This run uses the IHP SG13G2 PDK with a modified .lib file. The gates' delay, capacitance and power values were changed, so the results differ from those of the original IHP SG13G2. The other PDK files (.lef, .gds, wire RC) are unchanged.

<file path="config.mk">
export PLATFORM = ihp-sg13g2
export DESIGN_NAME = humansized_muldiv_seq
export DESIGN_NICKNAME = d
export VERILOG_FILES = /design/src/rtl/humansized_muldiv_seq.sv
export SDC_FILE = /design/constraint.sdc
export NUM_CORES = 1
export LEC_CHECK = 0
export ABC_CLOCK_PERIOD_IN_PS = 1900
export BUFFER_PORTS_ARGS = -buffer_cell sg13g2_buf_4
export CORE_MARGIN = 22
export CORE_UTILIZATION = 40
export CTS_BUF_LIST = sg13g2_buf_16
export DETAILED_ROUTE_END_ITERATION = 6
export HOLD_SLACK_MARGIN = 0.1
export LIB_FILES = /design/modified/sg13g2_stdcell_typ_1p20V_25C.lib
export PLACE_DENSITY = 0.7
export SLEW_MARGIN = 20
export SYNTH_ARGS = -nofsm -noshare
export SYNTH_HDL_FRONTEND = slang
export SYNTH_SLANG_ARGS = --single-unit
</file>
<file path="constraint.sdc">
create_clock -name clk -period 1.9 [get_ports clk]
set_input_delay 0.19 -clock clk [delete_from_list [all_inputs] [get_ports clk]]
set_output_delay 0.19 -clock clk [all_outputs]
set_load 0.02 [all_outputs]
</file>
<file path="src/rtl/humansized_muldiv_seq.sv">
// Control sequencer for the human-sized shift/add multiply/divide datapath.
// Each operand bit takes two cycles; the result is taken from the datapath PM bus.
module humansized_muldiv_seq #(
  parameter int W = 8
) (
  input  logic           clk,
  input  logic           rst,
  input  logic           start,
  input  logic [1:0]     func,
  input  logic [W-1:0]   a,
  input  logic [W-1:0]   b,
  output logic           busy,
  output logic           done,
  output logic           illegal,
  output logic [W-1:0]   res_hi,
  output logic [W-1:0]   res_lo,
  output logic [4:0]     dp_op,
  output logic [W-1:0]   dp_di,
  output logic           dp_ci,
  input  logic [2*W-1:0] dp_pm
);

  // state  | meaning
  // IDLE   | waiting for start; datapath held cleared by load of 0
  // LOAD   | datapath loads dividend/multiplier into rM, clears rP
  // ITER   | W iterations, each phase 0 then phase 1
  // CAPT   | register PM (or zero for an illegal func) into the result
  // DONE   | one-cycle done pulse
  typedef enum logic [2:0] {
    S_IDLE,
    S_LOAD,
    S_ITER,
    S_CAPT,
    S_DONE
  } state_t;

  localparam int CW = (W > 1) ? $clog2(W) : 1;

  localparam logic [1:0] F_MULU = 2'b00;
  localparam logic [1:0] F_MULS = 2'b01;
  localparam logic [1:0] F_DIVU = 2'b10;
  localparam logic [1:0] F_ILL  = 2'b11;

  localparam logic [4:0] OP_LOAD  = 5'b00001;
  localparam logic [4:0] OP_ADDU  = 5'b00000;
  localparam logic [4:0] OP_SRL   = 5'b00010;
  localparam logic [4:0] OP_ADDS  = 5'b01000;
  localparam logic [4:0] OP_SRA   = 5'b00100;
  localparam logic [4:0] OP_SLL   = 5'b00110;
  localparam logic [4:0] OP_TRSUB = 5'b10000;

  state_t          state_q, state_d;
  logic [CW-1:0]   cnt_q, cnt_d;
  logic            phase_q, phase_d;
  logic [W-1:0]    a_q, a_d;
  logic [W-1:0]    b_q, b_d;
  logic [1:0]      func_q, func_d;
  logic            illegal_q, illegal_d;
  logic [W-1:0]    res_hi_q, res_hi_d;
  logic [W-1:0]    res_lo_q, res_lo_d;
  logic            last_k;

  assign last_k  = (cnt_q == CW'(W - 1));
  assign illegal = illegal_q;
  assign res_hi  = res_hi_q;
  assign res_lo  = res_lo_q;

  always_ff @(posedge clk or posedge rst) begin
    if (rst) begin
      state_q   <= S_IDLE;
      cnt_q     <= '0;
      phase_q   <= 1'b0;
      a_q       <= '0;
      b_q       <= '0;
      func_q    <= '0;
      illegal_q <= 1'b0;
      res_hi_q  <= '0;
      res_lo_q  <= '0;
    end else begin
      state_q   <= state_d;
      cnt_q     <= cnt_d;
      phase_q   <= phase_d;
      a_q       <= a_d;
      b_q       <= b_d;
      func_q    <= func_d;
      illegal_q <= illegal_d;
      res_hi_q  <= res_hi_d;
      res_lo_q  <= res_lo_d;
    end
  end

  always_comb begin
    state_d   = state_q;
    cnt_d     = cnt_q;
    phase_d   = phase_q;
    a_d       = a_q;
    b_d       = b_q;
    func_d    = func_q;
    illegal_d = illegal_q;
    res_hi_d  = res_hi_q;
    res_lo_d  = res_lo_q;
    busy      = 1'b0;
    done      = 1'b0;
    dp_op     = OP_LOAD;
    dp_di     = '0;
    dp_ci     = 1'b0;

    case (state_q)
      S_IDLE: begin
        if (start) begin
          a_d       = a;
          b_d       = b;
          func_d    = func;
          illegal_d = 1'b0;
          // an illegal request still passes through CAPT so done lands two cycles out
          state_d   = (func == F_ILL) ? S_CAPT : S_LOAD;
        end
      end

      S_LOAD: begin
        busy    = 1'b1;
        dp_di   = a_q;
        cnt_d   = '0;
        phase_d = 1'b0;
        state_d = S_ITER;
      end

      S_ITER: begin
        busy    = 1'b1;
        phase_d = ~phase_q;
        case (func_q)
          F_MULS: begin
            if (!phase_q) begin
              dp_op = OP_ADDS;
              dp_di = last_k ? ~b_q : b_q;
              dp_ci = last_k;
            end else begin
              dp_op = OP_SRA;
            end
          end
          F_DIVU: begin
            if (!phase_q) begin
              dp_op = OP_SLL;
            end else begin
              dp_op = OP_TRSUB;
              dp_di = ~b_q;
              dp_ci = 1'b1;
            end
          end
          default: begin
            if (!phase_q) begin
              dp_op = OP_ADDU;
              dp_di = b_q;
            end else begin
              dp_op = OP_SRL;
            end
          end
        endcase
        if (phase_q) begin
          cnt_d = cnt_q + CW'(1);
          if (last_k) begin
            cnt_d   = '0;
            state_d = S_CAPT;
          end
        end
      end

      S_CAPT: begin
        busy = 1'b1;
        if (func_q == F_ILL) begin
          res_hi_d  = '0;
          res_lo_d  = '0;
          illegal_d = 1'b1;
        end else begin
          res_hi_d = dp_pm[2*W-1:W];
          res_lo_d = dp_pm[W-1:0];
        end
        state_d = S_DONE;
      end

      S_DONE: begin
        done    = 1'b1;
        state_d = S_IDLE;
      end

      default: state_d = S_IDLE;
    endcase
  end

endmodule

</file>
<file path="ihp-sg13g2_excerpts/config.mk">
# Excerpt of ihp-sg13g2/config.mk
# The design's config.mk overrides what is set with ?=.
export DONT_USE_CELLS += \
sg13g2_lgcp_1 \
sg13g2_sighold \
sg13g2_slgcp_1 \
sg13g2_dfrbp_2
export IO_PLACER_V ?= Metal2
export IO_PLACER_H ?= Metal3
export MIN_ROUTING_LAYER    ?= Metal2
export MAX_ROUTING_LAYER    ?= Metal5
</file>
<file path="ihp-sg13g2_excerpts/tech.lef">
# Excerpt of ihp-sg13g2/lef/sg13g2_tech.lef
LAYER Metal1
  TYPE ROUTING ;
  DIRECTION HORIZONTAL ;
  PITCH 0.42 ;
  WIDTH 0.16 ;
END Metal1
LAYER Metal2
  TYPE ROUTING ;
  DIRECTION VERTICAL ;
  PITCH 0.48 ;
  WIDTH 0.20 ;
END Metal2
LAYER Metal3
  TYPE ROUTING ;
  DIRECTION HORIZONTAL ;
  PITCH 0.42 ;
  WIDTH 0.20 ;
END Metal3
LAYER Metal4
  TYPE ROUTING ;
  DIRECTION VERTICAL ;
  PITCH 0.48 ;
  WIDTH 0.20 ;
END Metal4
LAYER Metal5
  TYPE ROUTING ;
  DIRECTION HORIZONTAL ;
  PITCH 0.42 ;
  WIDTH 0.20 ;
END Metal5
# Excerpt of ihp-sg13g2/lef/sg13g2_stdcell.lef
SITE CoreSite
  CLASS CORE ;
  SIZE 0.48 BY 3.78 ;
END CoreSite
</file>
<file path="ihp-sg13g2_excerpts/setRC.tcl">
# Excerpt of ihp-sg13g2/setRC.tcl
# Resistance in kohm and capacitance in pF, per um of wire. Final timing uses extracted values instead.
set_layer_rc -layer Metal2 -resistance 2.53519E-03 -capacitance 1.69121E-04
set_layer_rc -layer Metal3 -resistance 1.54329E-03 -capacitance 1.82832E-04
set_layer_rc -layer Metal4 -resistance 6.31424E-04 -capacitance 1.66454E-04
set_layer_rc -layer Metal5 -resistance 6.84051E-04 -capacitance 8.57431E-05
set_wire_rc -signal -resistance 2.07259E-03 -capacitance 1.73072E-04
set_wire_rc -clock -resistance 2.48603E-03 -capacitance 1.44812E-04
</file>
<file path="ihp-sg13g2_excerpts/modified/cells.lib">
/* modified .lib (not the original values) */
/* An excerpt, not the whole library; the values are the modified ones that the flow read. Cells:
   for some kinds of gate, the type with the most total area after synthesis of the first run. Some
   cells of the worst setup path after layout of the first run are included. Some of that path's
   arcs have their delay table, with only the index points near the path's slews and loads. Further
   tables are examples, with their first few index points only. Other cells, attributes and tables
   are omitted. */
/* /design/modified/sg13g2_stdcell_typ_1p20V_25C.lib (modified) */
library (sg13g2_stdcell_typ_1p20V_25C) {
  delay_model : table_lookup;
  capacitive_load_unit (1,pf);
  leakage_power_unit : "1pW";
  time_unit : "1ns";
  voltage_unit : "1V";
  input_threshold_pct_fall : 50;
  input_threshold_pct_rise : 50;
  nom_voltage : 1.2;
  output_threshold_pct_fall : 50;
  output_threshold_pct_rise : 50;
  slew_lower_threshold_pct_fall : 20;
  slew_lower_threshold_pct_rise : 20;
  slew_upper_threshold_pct_fall : 80;
  slew_upper_threshold_pct_rise : 80;
  power_lut_template (POWER_7x7ds1) {
    variable_1 : input_transition_time;
    variable_2 : total_output_net_capacitance;
  }
  lu_table_template (TIMING_DELAY_7x7ds1) {
    variable_1 : input_net_transition;
    variable_2 : total_output_net_capacitance;
  }
  power_lut_template (passive_POWER_7x1ds1) {
    variable_1 : input_transition_time;
  }
  cell (sg13g2_a21oi_1) {
    area : 9.072;
    cell_leakage_power : 128.214;
    pin (Y) {
      direction : "output";
      function : "!((A1*A2)+B1)";
      timing () {
        related_pin : "A1";
        timing_sense : negative_unate;
        timing_type : combinational;
        cell_rise (TIMING_DELAY_7x7ds1) {
          index_1 ("0.0186, 0.0966, 0.174");
          index_2 ("0.001, 0.0234");
          values ( \
            "0.0586378, 0.223379", \
            "0.0908097, 0.263952", \
            "0.108421, 0.298065" \
          );
        }
      }
    }
    pin (A1) {
      direction : "input";
      capacitance : 0.0029235;
      rise_capacitance : 0.00289634;
      fall_capacitance : 0.00295066;
    }
    pin (A2) {
      direction : "input";
      capacitance : 0.00295801;
      rise_capacitance : 0.00300295;
      fall_capacitance : 0.00291307;
    }
    pin (B1) {
      direction : "input";
      capacitance : 0.00279194;
      rise_capacitance : 0.00286034;
      fall_capacitance : 0.00272356;
    }
  }
  cell (sg13g2_and2_1) {
    area : 9.072;
    cell_leakage_power : 129.353;
    pin (X) {
      direction : "output";
      function : "(A*B)";
      timing () {
        related_pin : "A";
        timing_sense : positive_unate;
        timing_type : combinational;
        cell_rise (TIMING_DELAY_7x7ds1) {
          index_1 ("0.0186, 0.0966, 0.174");
          index_2 ("0.001, 0.0234, 0.039");
          values ( \
            "0.0808829, 0.1648, 0.218118", \
            "0.120154, 0.205259, 0.258484", \
            "0.145925, 0.232038, 0.285539" \
          );
        }
      }
    }
    pin (A) {
      direction : "input";
      capacitance : 0.00216118;
      rise_capacitance : 0.00216271;
      fall_capacitance : 0.00215963;
    }
    pin (B) {
      direction : "input";
      capacitance : 0.0021557;
      rise_capacitance : 0.00220107;
      fall_capacitance : 0.00211033;
    }
  }
  cell (sg13g2_buf_1) {
    area : 7.2576;
    cell_leakage_power : 122.452;
    pin (X) {
      direction : "output";
      function : "A";
    }
    pin (A) {
      direction : "input";
      capacitance : 0.00187861;
      rise_capacitance : 0.00190297;
      fall_capacitance : 0.00185426;
    }
  }
  cell (sg13g2_buf_4) {
    area : 14.5152;
    pin (X) {
      direction : "output";
      function : "A";
      timing () {
        related_pin : "A";
        timing_sense : positive_unate;
        timing_type : combinational;
        cell_rise (TIMING_DELAY_7x7ds1) {
          index_1 ("0.0186, 0.0966, 0.174");
          index_2 ("0.001, 0.0936");
          values ( \
            "0.0829094, 0.171372", \
            "0.131698, 0.221544", \
            "0.166221, 0.258961" \
          );
        }
      }
    }
    pin (A) {
      direction : "input";
      capacitance : 0.00307278;
      rise_capacitance : 0.00320314;
      fall_capacitance : 0.00294244;
    }
  }
  cell (sg13g2_dfrbpq_1) {
    area : 48.9888;
    cell_leakage_power : 648.355;
    pin (Q) {
      direction : "output";
      function : "IQ";
      timing () {
        related_pin : "CLK";
        timing_sense : non_unate;
        timing_type : rising_edge;
        cell_fall (TIMING_DELAY_7x7ds1) {
          index_1 ("0.0186, 0.0966, 0.174");
          index_2 ("0.001, 0.0234, 0.039");
          values ( \
            "0.141942, 0.192389, 0.224233", \
            "0.176542, 0.227105, 0.259075", \
            "0.199803, 0.250338, 0.282273" \
          );
        }
      }
    }
    pin (CLK) {
      direction : "input";
      capacitance : 0.00235423;
      rise_capacitance : 0.00252395;
      fall_capacitance : 0.00215622;
      internal_power () {
        rise_power (passive_POWER_7x1ds1) {
          index_1 ("0.0186, 0.0966, 0.174");
          values ( \
            "0.0154655, 0.0149247, 0.0149617" \
          );
        }
      }
    }
    pin (D) {
      direction : "input";
      capacitance : 0.00120668;
      rise_capacitance : 0.0011981;
      fall_capacitance : 0.00121526;
    }
    pin (RESET_B) {
      direction : "input";
      capacitance : 0.00432366;
      rise_capacitance : 0.0043321;
      fall_capacitance : 0.00431662;
    }
    ff (IQ,IQN) {
      clear : "RESET_B'";
      clocked_on : "CLK";
      next_state : "D";
    }
  }
  cell (sg13g2_inv_1) {
    area : 5.4432;
    cell_leakage_power : 80.0141;
    pin (Y) {
      direction : "output";
      function : "!(A)";
      timing () {
        related_pin : "A";
        timing_sense : negative_unate;
        timing_type : combinational;
        cell_rise (TIMING_DELAY_7x7ds1) {
          index_1 ("0.0186, 0.0966, 0.174");
          index_2 ("0.001, 0.0234");
          values ( \
            "0.0201534, 0.083199", \
            "0.0390367, 0.124831", \
            "0.0484701, 0.157809" \
          );
        }
      }
    }
    pin (A) {
      direction : "input";
      capacitance : 0.00217926;
      rise_capacitance : 0.00221859;
      fall_capacitance : 0.00213994;
    }
  }
  cell (sg13g2_mux2_1) {
    area : 18.144;
    cell_leakage_power : 253.729;
    pin (X) {
      direction : "output";
      function : "(!S*A0)+(S*A1)";
      timing () {
        related_pin : "A0";
        timing_sense : positive_unate;
        timing_type : combinational;
        cell_rise (TIMING_DELAY_7x7ds1) {
          index_1 ("0.0186, 0.0966, 0.174");
          index_2 ("0.001, 0.0234, 0.039");
          values ( \
            "0.12442, 0.235637, 0.305544", \
            "0.180349, 0.29209, 0.362149", \
            "0.218408, 0.331555, 0.40184" \
          );
        }
      }
      internal_power () {
        related_pin : "S";
        rise_power (POWER_7x7ds1) {
          index_1 ("0.0186, 0.0966, 0.174");
          index_2 ("0.001, 0.0234");
          values ( \
            "0.00816909, 0.00851163", \
            "0.00808689, 0.00841206", \
            "0.00805881, 0.00832026" \
          );
        }
      }
    }
    pin (A0) {
      direction : "input";
      capacitance : 0.00264152;
      rise_capacitance : 0.00268186;
      fall_capacitance : 0.00260118;
    }
    pin (A1) {
      direction : "input";
      capacitance : 0.00274038;
      rise_capacitance : 0.00278056;
      fall_capacitance : 0.0027002;
    }
    pin (S) {
      direction : "input";
      capacitance : 0.00479779;
      rise_capacitance : 0.00484176;
      fall_capacitance : 0.00475383;
    }
  }
  cell (sg13g2_nand2_1) {
    area : 7.2576;
    cell_leakage_power : 78.8082;
    pin (Y) {
      direction : "output";
      function : "!(A*B)";
      internal_power () {
        related_pin : "B";
        rise_power (POWER_7x7ds1) {
          index_1 ("0.0186, 0.0966, 0.174");
          index_2 ("0.001, 0.0234");
          values ( \
            "0.00264705, 0.00284726", \
            "0.00244003, 0.00266253", \
            "0.00259791, 0.00257885" \
          );
        }
      }
    }
    pin (A) {
      direction : "input";
      capacitance : 0.00227988;
      rise_capacitance : 0.00231284;
      fall_capacitance : 0.00224693;
    }
    pin (B) {
      direction : "input";
      capacitance : 0.00235271;
      rise_capacitance : 0.00244586;
      fall_capacitance : 0.00225956;
    }
  }
  cell (sg13g2_nand3_1) {
    area : 9.072;
    pin (Y) {
      direction : "output";
      function : "!(A*B*C)";
      timing () {
        related_pin : "B";
        timing_sense : negative_unate;
        timing_type : combinational;
        cell_rise (TIMING_DELAY_7x7ds1) {
          index_1 ("0.0186, 0.0966");
          index_2 ("0.001, 0.0234, 0.039");
          values ( \
            "0.03574, 0.112645, 0.165071", \
            "0.0690269, 0.165072, 0.218913" \
          );
        }
      }
    }
    pin (A) {
      direction : "input";
      capacitance : 0.00227502;
      rise_capacitance : 0.00230343;
      fall_capacitance : 0.0022466;
    }
    pin (B) {
      direction : "input";
      capacitance : 0.0023775;
      rise_capacitance : 0.00246078;
      fall_capacitance : 0.00229422;
    }
    pin (C) {
      direction : "input";
      capacitance : 0.00235354;
      rise_capacitance : 0.0024492;
      fall_capacitance : 0.00225789;
    }
  }
  cell (sg13g2_nor3_1) {
    area : 9.072;
    cell_leakage_power : 133.118;
    pin (Y) {
      direction : "output";
      function : "!(A+B+C)";
    }
    pin (A) {
      direction : "input";
      capacitance : 0.00237867;
      rise_capacitance : 0.0023464;
      fall_capacitance : 0.00241094;
    }
    pin (B) {
      direction : "input";
      capacitance : 0.00238759;
      rise_capacitance : 0.00237999;
      fall_capacitance : 0.00239519;
    }
    pin (C) {
      direction : "input";
      capacitance : 0.00229002;
      rise_capacitance : 0.00235118;
      fall_capacitance : 0.00222886;
    }
  }
  cell (sg13g2_nor4_2) {
    area : 21.7728;
    pin (Y) {
      direction : "output";
      function : "!(A+B+C+D)";
      timing () {
        related_pin : "A";
        timing_sense : negative_unate;
        timing_type : combinational;
        cell_rise (TIMING_DELAY_7x7ds1) {
          index_1 ("0.0966, 0.174, 0.3294");
          index_2 ("0.001, 0.0468, 0.078");
          values ( \
            "0.135293, 0.407999, 0.59119", \
            "0.151781, 0.427337, 0.610737", \
            "0.174178, 0.461314, 0.645314" \
          );
        }
      }
    }
    pin (A) {
      direction : "input";
      capacitance : 0.00454952;
      rise_capacitance : 0.00449696;
      fall_capacitance : 0.00460207;
    }
    pin (B) {
      direction : "input";
      capacitance : 0.00451656;
      rise_capacitance : 0.00450285;
      fall_capacitance : 0.00453026;
    }
    pin (C) {
      direction : "input";
      capacitance : 0.00448093;
      rise_capacitance : 0.00450312;
      fall_capacitance : 0.00445874;
    }
    pin (D) {
      direction : "input";
      capacitance : 0.00437184;
      rise_capacitance : 0.00451776;
      fall_capacitance : 0.00422592;
    }
  }
  cell (sg13g2_o21ai_1) {
    area : 9.072;
    cell_leakage_power : 173.497;
    pin (Y) {
      direction : "output";
      function : "!((A1+A2)*B1)";
      timing () {
        related_pin : "A1";
        timing_sense : negative_unate;
        timing_type : combinational;
        cell_fall (TIMING_DELAY_7x7ds1) {
          index_1 ("0.0966, 0.174, 0.3294, 0.6408");
          index_2 ("0.001, 0.0234, 0.039");
          values ( \
            "0.100301, 0.24188, 0.331177", \
            "0.123144, 0.282628, 0.375453", \
            "0.152714, 0.348732, 0.452033", \
            "0.188501, 0.449987, 0.575221" \
          );
        }
      }
    }
    pin (A1) {
      direction : "input";
      capacitance : 0.00357384;
      rise_capacitance : 0.00367203;
      fall_capacitance : 0.00347566;
    }
    pin (A2) {
      direction : "input";
      capacitance : 0.00354104;
      rise_capacitance : 0.00373919;
      fall_capacitance : 0.00334288;
    }
    pin (B1) {
      direction : "input";
      capacitance : 0.00340221;
      rise_capacitance : 0.0034976;
      fall_capacitance : 0.00330682;
    }
  }
  cell (sg13g2_or2_1) {
    area : 9.072;
    cell_leakage_power : 132.129;
    pin (X) {
      direction : "output";
      function : "(A+B)";
      timing () {
        related_pin : "A";
        timing_sense : positive_unate;
        timing_type : combinational;
        cell_rise (TIMING_DELAY_7x7ds1) {
          index_1 ("0.0186, 0.0966");
          index_2 ("0.001, 0.0234");
          values ( \
            "0.0670764, 0.145586", \
            "0.111301, 0.190433" \
          );
        }
      }
    }
    pin (A) {
      direction : "input";
      capacitance : 0.00254281;
      rise_capacitance : 0.00253308;
      fall_capacitance : 0.00255254;
    }
    pin (B) {
      direction : "input";
      capacitance : 0.00236603;
      rise_capacitance : 0.00241943;
      fall_capacitance : 0.00231263;
    }
  }
  cell (sg13g2_xor2_1) {
    area : 14.5152;
    cell_leakage_power : 256.896;
    pin (X) {
      direction : "output";
      function : "(A^B)";
      timing () {
        related_pin : "A";
        timing_sense : non_unate;
        timing_type : combinational;
        cell_rise (TIMING_DELAY_7x7ds1) {
          index_1 ("0.0186, 0.0966, 0.174");
          index_2 ("0.001, 0.0234");
          values ( \
            "0.0569644, 0.184947", \
            "0.0847194, 0.217054", \
            "0.101704, 0.244081" \
          );
        }
      }
    }
    pin (A) {
      direction : "input";
      capacitance : 0.00453876;
      rise_capacitance : 0.00459278;
      fall_capacitance : 0.00448474;
    }
    pin (B) {
      direction : "input";
      capacitance : 0.00405713;
      rise_capacitance : 0.00412125;
      fall_capacitance : 0.00399302;
    }
  }
}
</file>
(results with the modified .lib)
### After elaboration in Yosys (flattened, before gate mapping)

Index checks and enable logic that the tools add are counted.

* bits in registers: 42
* output and inout bits: 33
* bits of input ports: 37

* equal/unequal tests: 13
* reductions and logical operators: 8
* mux-type cells: 31
* $add $sub $neg: 1
* bitwise logic cells: 2

Operators with widths (count)
* two-way mux 8 bit: 6
* case mux 8 bit (2 select lines): 2
* two-way mux 3 bit: 5
* case mux 3 bit (4 select lines): 1
* two-way mux 5 bit: 2
* case mux 5 bit (2 select lines): 1
* inequality test 2 bit (second input constant): 4
* NOT 8 bit: 1
* two-way mux 1 bit: 7
* equality test 2 bit (second input constant): 3
* equality test 3 x 2 -> 1 bit (second input constant): 2
* equality test 3 bit (second input constant): 2
* case mux 1 bit (2 select lines): 3
* case mux 3 bit (2 select lines): 1
* AND reduction 3 bit: 2
* two-way mux 2 bit: 2
* two-way mux 4 bit: 1
* AND reduction 2 bit: 2
* nonzero test 2 bit: 2
* adder 3 x 1 -> 3 bit (second input constant): 1
* equality test 3 x 1 -> 1 bit (second input constant): 1
* zero test 3 bit: 1
* OR reduction 3 bit: 1
* equality test 2 x 1 -> 1 bit (second input constant): 1
* NOT 1 bit: 1

### Logic depth before layout (Yosys ltp)

Gate-level depths: netlist of the first run.

* depth in word-level cells: 5
* mapped depth: 6
* mapped depth without buffers: 5

### Worst setup path after synthesis of the first run

No wires, ideal clock.

* path kind: register -> output
* start point: register state_q[0]
* end point: output dp_op[3]
* path slack: 0.800 ns
* path buffers: 1
* stages on the path, launching flop included: 6
* arrival time: 0.910 ns
* data required time: 1.710 ns
* path through: dfrbpq_1 or2_1 buf_2 nor2_2 inv_2 nor3_1

* longest elaborated chain between the ends: 2

Ends and longest elaborated chain
* from (decl): line 52 `state_t state_q, state_d;`
* from (signal assigned): line 80 `state_q <= state_d;`
* equality test 3 x 2 -> 1 bit: line 108 `case (state_q)`
* two-way mux 5 bit: line 108
* to (decl): line 17 `output logic [4:0] dp_op,`

Every way passes these cells.

### Worst setup path in the final report of the first run

* start point: register phase_q
* end point: output dp_di[7]

* longest elaborated chain between the ends: 3

Ends and longest elaborated chain
* from (decl): line 54 `logic phase_q, phase_d;`
* from (signal assigned): line 82 `phase_q <= phase_d;`
* two-way mux 8 bit, on equally long branches: line 151, 133, 142
* case mux 8 bit (2 select lines) *: line 131 `case (func_q)`
* case mux 8 bit (2 select lines) *: line 108
* to (decl): line 18 `output logic [W-1:0] dp_di,`

Every way passes the cells marked *; elsewhere a longest branch is shown, timed or not.

### Use of the excerpt's cells after synthesis of the first run

Instances and area
* dfrbpq_1: count 42, area of all instances 2057.5 µm²
* nand2_1: count 46, area of all instances 333.8 µm²
* mux2_1: count 18, area of all instances 326.6 µm²
* o21ai_1: count 27, area of all instances 244.9 µm²
* nand3_1: count 15, area of all instances 136.1 µm²
* nor3_1: count 9, area of all instances 81.6 µm²
* a21oi_1: count 6, area of all instances 54.4 µm²
* buf_1: count 6, area of all instances 43.5 µm²
* and2_1: count 4, area of all instances 36.3 µm²
* buf_4: count 2, area of all instances 29.0 µm²
* inv_1: count 4, area of all instances 21.8 µm²
* nor4_2: count 1, area of all instances 21.8 µm²
* or2_1: count 2, area of all instances 18.1 µm²
* xor2_1: count 1, area of all instances 14.5 µm²
* types not in the excerpt (9): count 36, area of all instances 339.3 µm²
* total: count 219, area of all instances 3759.4 µm²

### Slew, load and delay along the final worst setup path of the first run

Extracted parasitics: loads include the wires, and delays are computed at the effective capacitance, not at the whole load.

* path kind: register -> output
* clock arrival at the launching flip-flop: 0.1812 ns

Arc by arc
* dfrbpq_1: timing arc CLK->Q, edges rise->fall, wire delay to the input 0.0000 ns, input slew 0.0246 ns, fanout 6, output load 0.0156 pF, arc delay 0.1773 ns
* buf_1: timing arc A->X, edges fall->fall, wire delay to the input 0.0002 ns, input slew 0.0513 ns, fanout 8, output load 0.0292 pF, arc delay 0.1581 ns
* nor4_2: timing arc A->Y, edges fall->rise, wire delay to the input 0.0002 ns, input slew 0.1127 ns, fanout 2, output load 0.0056 pF, arc delay 0.1661 ns
* buf_1: timing arc A->X, edges rise->rise, wire delay to the input 0.0000 ns, input slew 0.1148 ns, fanout 8, output load 0.0409 pF, arc delay 0.2373 ns
* o21ai_1: timing arc A1->Y, edges rise->fall, wire delay to the input 0.0007 ns, input slew 0.2009 ns, fanout 1, output load 0.0040 pF, arc delay 0.1502 ns
* nand3_1: timing arc B->Y, edges fall->rise, wire delay to the input 0.0000 ns, input slew 0.0864 ns, fanout 1, output load 0.0037 pF, arc delay 0.0759 ns
* buf_4: timing arc A->X, edges rise->rise, wire delay to the input 0.0000 ns, input slew 0.0688 ns, fanout 1, output load 0.0238 pF, arc delay 0.1361 ns

* arrival time: 1.2837 ns
* data required time: 1.7100 ns
* path slack: 0.4263 ns

(results with the modified .lib)
==> results of run 1 <==
logic make-up after synthesis:
logic type,after synthesis,share of synthesized area [%]
buffers and inverters,17,3.67
DFF,42,54.7
muxes,18,8.69
AOI/OAI and AO/OA,35,8.64
xor gates and xnor gates,1,0.386
and+or+nand+nor,106,23.9
registers in the layout, summed over array words and instances, names as in the netlist:
register and cells:
a_q 8, b_q 8, cnt_q 3, func_q 2
illegal 1, phase_q 1, res_hi 8, res_lo 8
state_q 3
synthesized netlist by cell type, drive strengths merged:
cell    number  area, µm²
nand2       46        334
dfrbpq      42       2060
o21ai       27        245
mux2        18        327
nand3       15        136
buf         12        109
nor2        12       94.3
nand4       10        109
nor3         9       81.6
a21oi        6       54.4
inv          5       29.0
and2         4       36.3
nand2b       4       36.3
a21o         2       25.4
nor2b        2       18.1
or2          2       18.1
nand3b       1       12.7
nor4         1       21.8
xor2         1       14.5
worst register-to-register path: stages, from the launching register on:
cell,delay [ns]
sg13g2_dfrbpq_1,0.20
sg13g2_nor2_2,0.10
sg13g2_nand3b_1,0.27
sg13g2_buf_1,0.27
sg13g2_mux2_1,0.30
power breakdown:
| group | internal, mW | total, mW | switching [mW] |
|---|---|---|---|
| logic | 0.744 | 1.45 | 0.704 |
| registers | 2.49 | 2.67 | 0.174 |
| clock network | 0.643 | 0.894 | 0.251 |
worst max-delay path by stage:
stage / start / endpoint / slack [ns] / depth (start not counted)
6_report: phase_q$_DFFE_PP0P_ / dp_di[7] / 0.43 / 6
5_1_grt: phase_q$_DFFE_PP0P_ / dp_di[2] / 0.30 / 6
4_1_cts: phase_q$_DFFE_PP0P_ / dp_di[2] / 0.41 / 6
3_5_place_dp: phase_q$_DFFE_PP0P_ / dp_di[1] / 0.62 / 6
3_3_place_gp: phase_q$_DFFE_PP0P_ / dp_di[7] / 0.64 / 6
2_1_floorplan: state_q[0]$_DFFE_PP0P_ / dp_op[3] / 0.80 / 5
layer usage:
metal | wire (µm) | global-route usage [%] | vias up | part of all wire [%]
Metal1 | - | - | 972 | -
Metal2 | 3720 | 13.1 | 746 | 49
Metal3 | 3810 | 9.41 | 16 | 50
Metal4 | 116 | 0 | 0 | 1.5
Metal5 | 0 | 0 | - | 0
area by class of cell:
class	instances	share of cell area (%)
Clock buffer	9	7.76
Multi-Input combinational cell	160	29.7
Timing Repair Buffer	92	22.2
Sequential cell	42	39.1
Inverter	5	0.552
Clock inverter	6	0.621
==> impl_summary.md, run 1 <==
GRT
The first global-routing pass estimated 11800 µm of wire. The aggregate global-route resource usage is 5.52%. The number of global-route vias before repair is 1899. The initial antenna violation count is 0.

After global routing the overflow that remains totals 0. Entering global routing, the biggest net connects 9 pins.

Cells and area
Counting the fill cells in the layout gives 496. The final cell utilization of the core is 57.7%. The register area is 2060 µm².

In the final layout, the multi-input gates occupy 1560 µm². After routing the design area is 5260 µm². The library cell used most frequently in the layout, excluding fill and tap cells, is sg13g2_buf_4.

After the flow finishes, the layout carries non-filler instances totaling 314. The total number of nets in the final design is 347. Of the cells placed in the final design, the portion with a size suffix greater than 1 is 26.1%. 0 antenna diodes ended up in the layout. Relative to the synthesized area, the layout overhead comes to 39.9%. In the layout the commonest cells are sg13g2_buf_4 (69), sg13g2_nand2_1 (46), sg13g2_dfrbpq_1 (42), sg13g2_o21ai_1 (27), sg13g2_buf_1 (23).

STA
Clock skew on the completed layout was measured at 0.00207 ns. The count of endpoints failing setup in the final report is 0. Measured against its own limit, the worst slew margin works out to 87.5%.

The post-route setup TNS is 0 ns. The number of max-fanout violations in the final report is 0. The hold violation total from the final report came to 0.

The final hold slack is 0.212 ns. The total count of max-transition violations in the final report is 0. The transition time of the tightest slew-check pin is 0.312 ns.

The final worst-path cycle share is 77.6%. The worst path meets setup with 0.426 ns of slack. The achievable clock frequency is 0.679 GHz. Setup repair after global routing left no endpoint under its margin.

After layout, the minimum clock period comes to 1.47 ns.

Routing
After the first detailed-routing iteration, the DRC count stood at 79. The post-detailed-route wirelength per cell is 24.4 µm. The count of vias placed by the detailed router is 1734.

The via-per-instance ratio is 5.52. The first TritonRoute pass finished after 4 iterations. The final antenna-violating net count is 0.

After detailed routing, the number of remaining DRC violations is 0. Wires add up to 7650 µm.

Clock network
The maximum level of the CTS H-tree is 3. The number of buffers inserted to repair setup after CTS is 0. TritonCTS built the clock tree. The worst-skew pair later-pin latency is 0.18 ns. The clock-pin slew on the worst setup and hold paths is 0.02 ns. For this design, the sink count on the clock tree is 42.

The number of buffers inserted during clock tree synthesis is 9. The maximum count of clock buffers along a single path is 2. The total of hold buffers inserted after clock tree synthesis is 0. The post-cts sizing count is 0. CTS placed an instance of sg13g2_buf_16 at the clock tree root.

Hold path
The classification of the worst-slack hold path is in2reg. The startpoint of the tightest hold check path is dp_pm[0]. Counting instances, the worst hold path has a depth of 3. The endpoint with the worst hold slack is res_lo[0]$_DFFE_PP0P_.

Run status
The flow ran to the end, and the final reports show no timing, DRC or antenna violations.

Worst setup path
Counting stages on the worst path, the most repeated cell is sg13g2_buf_1. The number of buffers and inverters on the critical path is 3. The end of the worst register-to-register path is a_q[5]$_DFFE_PP0P_. The path type of the worst setup path is reg2out. The signal on the critical path passes through buf_1 > nor4_2 > buf_1 > o21ai_1 > nand3_1 > buf_4. The largest driver fanout on the critical path is 8. The critical path launch point type is a flip-flop. The sort of element at the end of the critical path is a primary output.

Measured in cells, the most critical reg-to-reg path has a length of 4. The data required time at the worst endpoint is 1.71 ns. The data arrival at the endpoint of the critical path is 1.28 ns. On the worst path, the slowest cell contributes a delay of 0.24 ns. The critical path's slowest cell is sg13g2_buf_1.

The slack of the worst reg-to-reg path is 0.64 ns. The top cell family by delay on the critical path is buffers and inverters. The startpoint of the worst-slack reg-to-reg timing path is state_q[0]$_DFFE_PP0P_.

Placed design
The total placed cells including tap cells is 299. Detailed placement finished with a half-perimeter wire length of 6220 µm. After detailed placement, the total cell area comes to 4820 µm².

At the end of routability-driven placement, the weighted congestion stood at 0.551. The worst setup timing slack at the placement stage is 0.617 ns. Port buffering added 69 buffers.

Synthesis
The net count after synthesis is 256. The synthesized flop and latch total is 42. The number of distinct library cells after synthesis is 23.

The mean instance size in the synthesized netlist is 17.2 µm². The synthesis warning total is 1. The post-synthesis sequential area ratio is 54.7%. The synthesized netlist occupies a cell area of 3760 µm². The cell count after synthesis is 219.

Power
In this run the power density over the cells is 952 nW/µm². The design draws 5.01 mW. The worst voltage drop across the vdd grid is 0.0190 V. For this design the static power due to leakage is 468 nW.

Floorplanning
After floorplanning, the core was sized to cover 9120 µm². The flow inserted 0 tap cells. The die is 141 µm tall. The floorplan step defined a die boundary enclosing 19900 µm². In this run the count of I/O pins placed on the die edge is 70. The floorplan has 25 rows. The die outline width is 141 µm. Once the floorplan was initialized, standard cells occupied 41.2% of the core.

Job
The max-cap check violation count is 0.
(Power assumes the default switching activity.)
==> inputs of run 2 (changes only) <==
ABC_CLOCK_PERIOD_IN_PS = 1500   (was 1900)
clock period = 1.5 ns   (was 1.9 ns; I/O delays follow)
(results with the modified .lib)
==> impl_summary.md, run 2 (synthesis results as in run 1) <==
Clock network
The number of clock buffers added by TritonCTS is 9. The total of hold buffers inserted after clock tree synthesis is 0. TritonCTS built the clock tree.

CTS placed an instance of sg13g2_buf_16 at the clock tree root. After clock tree synthesis, the clock-pin slew on the worst setup and hold paths is 0.03 ns. The H-tree was split into 3 levels. The clock net in this run drives a total of 42 sinks. The maximum count of clock buffers along a single path is 2.

The worst-skew pair later-pin latency is 0.18 ns.

STA
The total count of max-transition violations in the final report came to 0. The worst path uses 91.0% of the clock period. Setup slack on the critical path of the routed design comes to 0.135 ns. For the pin with the worst max-slew slack, the measured transition is 0.272 ns. Setup violations remaining at the end of the flow were counted as 0. On the final layout, the worst clock skew is 0.00181 ns. The final critical path time including I/O delays and setup is 1.36 ns. The hold violation total from the final report was 0. The number of max-fanout violations in the final report is 0.

The post-route setup TNS is 0 ns. Timing would allow up to 0.733 GHz. The relative slew slack is 89.2%.

Job
The max-cap check violation count is 0.

Cells and area
The repair_antennas step left the layout with diodes totalling 0. After filler insertion, the fill cell instance count of the layout stands at 490. Compared with the post-synthesis result, the final layout area differs by 41.3%. The total number of nets in the final design is 353. The library cell used most frequently in the layout, excluding fill and tap cells, is sg13g2_buf_4. Summing all non-filler instances in the final layout gives an area of 5310 µm².

In the layout the commonest cells are sg13g2_buf_4 (69), sg13g2_nand2_1 (46), sg13g2_dfrbpq_1 (42), sg13g2_o21ai_1 (27), sg13g2_buf_1 (25). The fraction of final layout cells with drive strength greater than 1 is 27.2%.

Run status
The run finished with clean final reports.

Power
The sequential share of power is 52.9%. In this run the power spent charging and discharging nets is 1.45 mW. IR analysis of the VDD net gives a maximum drop of 0.00925 V.

The internal power consumption is 4.93 mW. The clock network fraction of design power is 17.7%. The cell leakage power is 465 nW.

Dividing total power by cell area gives a power density of 1200 nW/µm². Combinational logic burns 29.4% of the power. The share of total power consumed by net switching is 22.8%.

GRT
The first global-routing pass estimated 12000 µm of wire. In this run the most used layer during global routing was Metal2. The initial antenna violation count was 0. Global routing consumed, over all layers together, 5.62% of the routing resources. Entering global routing, the biggest net connects 9 pins. The Metal3 routing resource usage after global routing is 9.80%. The Metal2 routing resource usage after global routing is 13.0%. The Metal4 capacity usage during global routing is 0%. The number of global-route vias before repair is 1901. After global routing the overflow that remains totals 0.

Placed design
At the end of routability-driven placement, the weighted congestion stood at 0.547. The number of buffers inserted by port buffering is 69. The area of placed instances is 4840 µm². Detailed placement finished with a half-perimeter wire length of 6420 µm. The worst setup timing slack at the placement stage is 0.285 ns.

Worst setup path
The data required time at the worst endpoint is 1.35 ns. The largest driver fanout on the critical path is 7. Walking the worst path, the cells encountered are nand2b_1 > nor4_2 > buf_2 > o21ai_1 > nand3_1 > buf_4. The critical path in this run is classified as reg2out. The worst setup path is launched from a flip-flop.

The sort of element at the end of the critical path is a primary output. The data arrival at the endpoint of the critical path is 1.21 ns. The delay of the slowest cell on the worst path is 0.19 ns. Among all stages on the critical path, the largest delay is contributed by sg13g2_dfrbpq_1.

Floorplanning
The total area inside the core boundary comes to 9120 µm². The die is 141 µm wide. The effective utilization at floorplan is 41.2%. From bottom edge to top edge, the die measures 141 µm.

The die covers 19900 µm². For this floorplan the total number of well-tap instances is 0. In this run the core area contains 25 standard-cell rows.

Pin placement for this block handled 70 I/O pins.

Routing
The count of routing violations after the opening detailed-route iteration is 88. The number of iterations in the first detailed-routing pass is 4. Across all layers, the routed design uses 1762 vias. After detailed routing, the average wire length per cell comes to 24.7 µm. The wire length after detailed routing is 7910 µm.

Dividing the detail-routed via count by the number of cells gives 5.51. Once detail routing completed, the nets flagged for antenna violations numbered 0. The DRC violation count after routing is 0.

Hold path
The min-delay analysis places its worst path in the category in2reg.
## run 2: cell count changes in the layout (fill, tap and decap cells not counted)
| cell | before | now |
|---|---|---|
| sg13g2_and2_2 | 0 | 1 |
| sg13g2_buf_1 | 23 | 25 |
| sg13g2_buf_2 | 0 | 4 |
| sg13g2_and2_1 | 4 | 3 |
## run 2: power by group through the flow
stage          combinational (mW)  sequential (mW)  clock (mW)
2_1_floorplan                1.06             3.44           0
3_5_place_dp                 1.87             3.40           0
4_1_cts                      1.88             3.39        1.15
3_3_place_gp                 1.84             3.39           0
5_1_grt                      2.06             3.44        1.19
6_report                     1.88             3.38        1.13
## run 2: layout make-up
| class | count | area, µm² | share of cell area, % |
|---|---|---|---|
| inverters | 5 | 29.0 | 0.546 |
| clock buffers | 9 | 408 | 7.68 |
| multi-input cells | 160 | 1570 | 29.5 |
| clock inverters | 6 | 32.7 | 0.615 |
| flip-flops and latches | 42 | 2060 | 38.7 |
| repair buffers | 98 | 1220 | 23.0 |
## run 2: final timing paths
path	start	endpoint	cells past startpoint	slack [ns]
max in group asynchronous	rst	res_lo[2]$_DFFE_PP0P_	4	0.75
worst max register to register	state_q[0]$_DFFE_PP0P_	b_q[6]$_DFFE_PP0P_	4	0.32
worst min register to register	res_hi[7]$_DFFE_PP0P_	res_hi[7]$_DFFE_PP0P_	2	0.28
worst max-delay path	func_q[1]$_DFFE_PP0P_	dp_di[3]	6	0.14
min in group asynchronous	rst	a_q[7]$_DFFE_PP0P_	2	0.27
worst min-delay path	dp_pm[14]	res_hi[6]$_DFFE_PP0P_	3	0.17
## run 2: critical path: cells and delay by family, from the launching register on
kind,cells,cell delay (ns)
AO/OA/AOI/OAI,1,0.12
buffers and inverters,2,0.33
flip-flops,1,0.19
AND/OR/NAND/NOR,3,0.40
## run 2: per-layer routing
layer / routed length [µm] / up-vias
Metal5: 0 / -
Metal4: 120 / 0
Metal3: 3860 / 24
Metal2: 3930 / 750
Metal1: - / 988
## run 2: stage by stage
stage	std cells	power [mW]	hold slack, ns	util (%)
CTS	316	6.42	0.158	57.9
global placement	301	5.23	0.278	53.0
finish	320	6.39	0.169	58.3
detailed placement	301	5.27	0.285	53.0
global route	320	6.68	0.164	58.3
floorplan	219	4.50	0.273	-
## run 2: timing repair
action | in CTS | in global routing
hold endpoints to repair | 0 | 0
setup buffers | 0 | 4
endpoints found under the setup margin | 0 | 7
gates resized for setup | 0 | 3
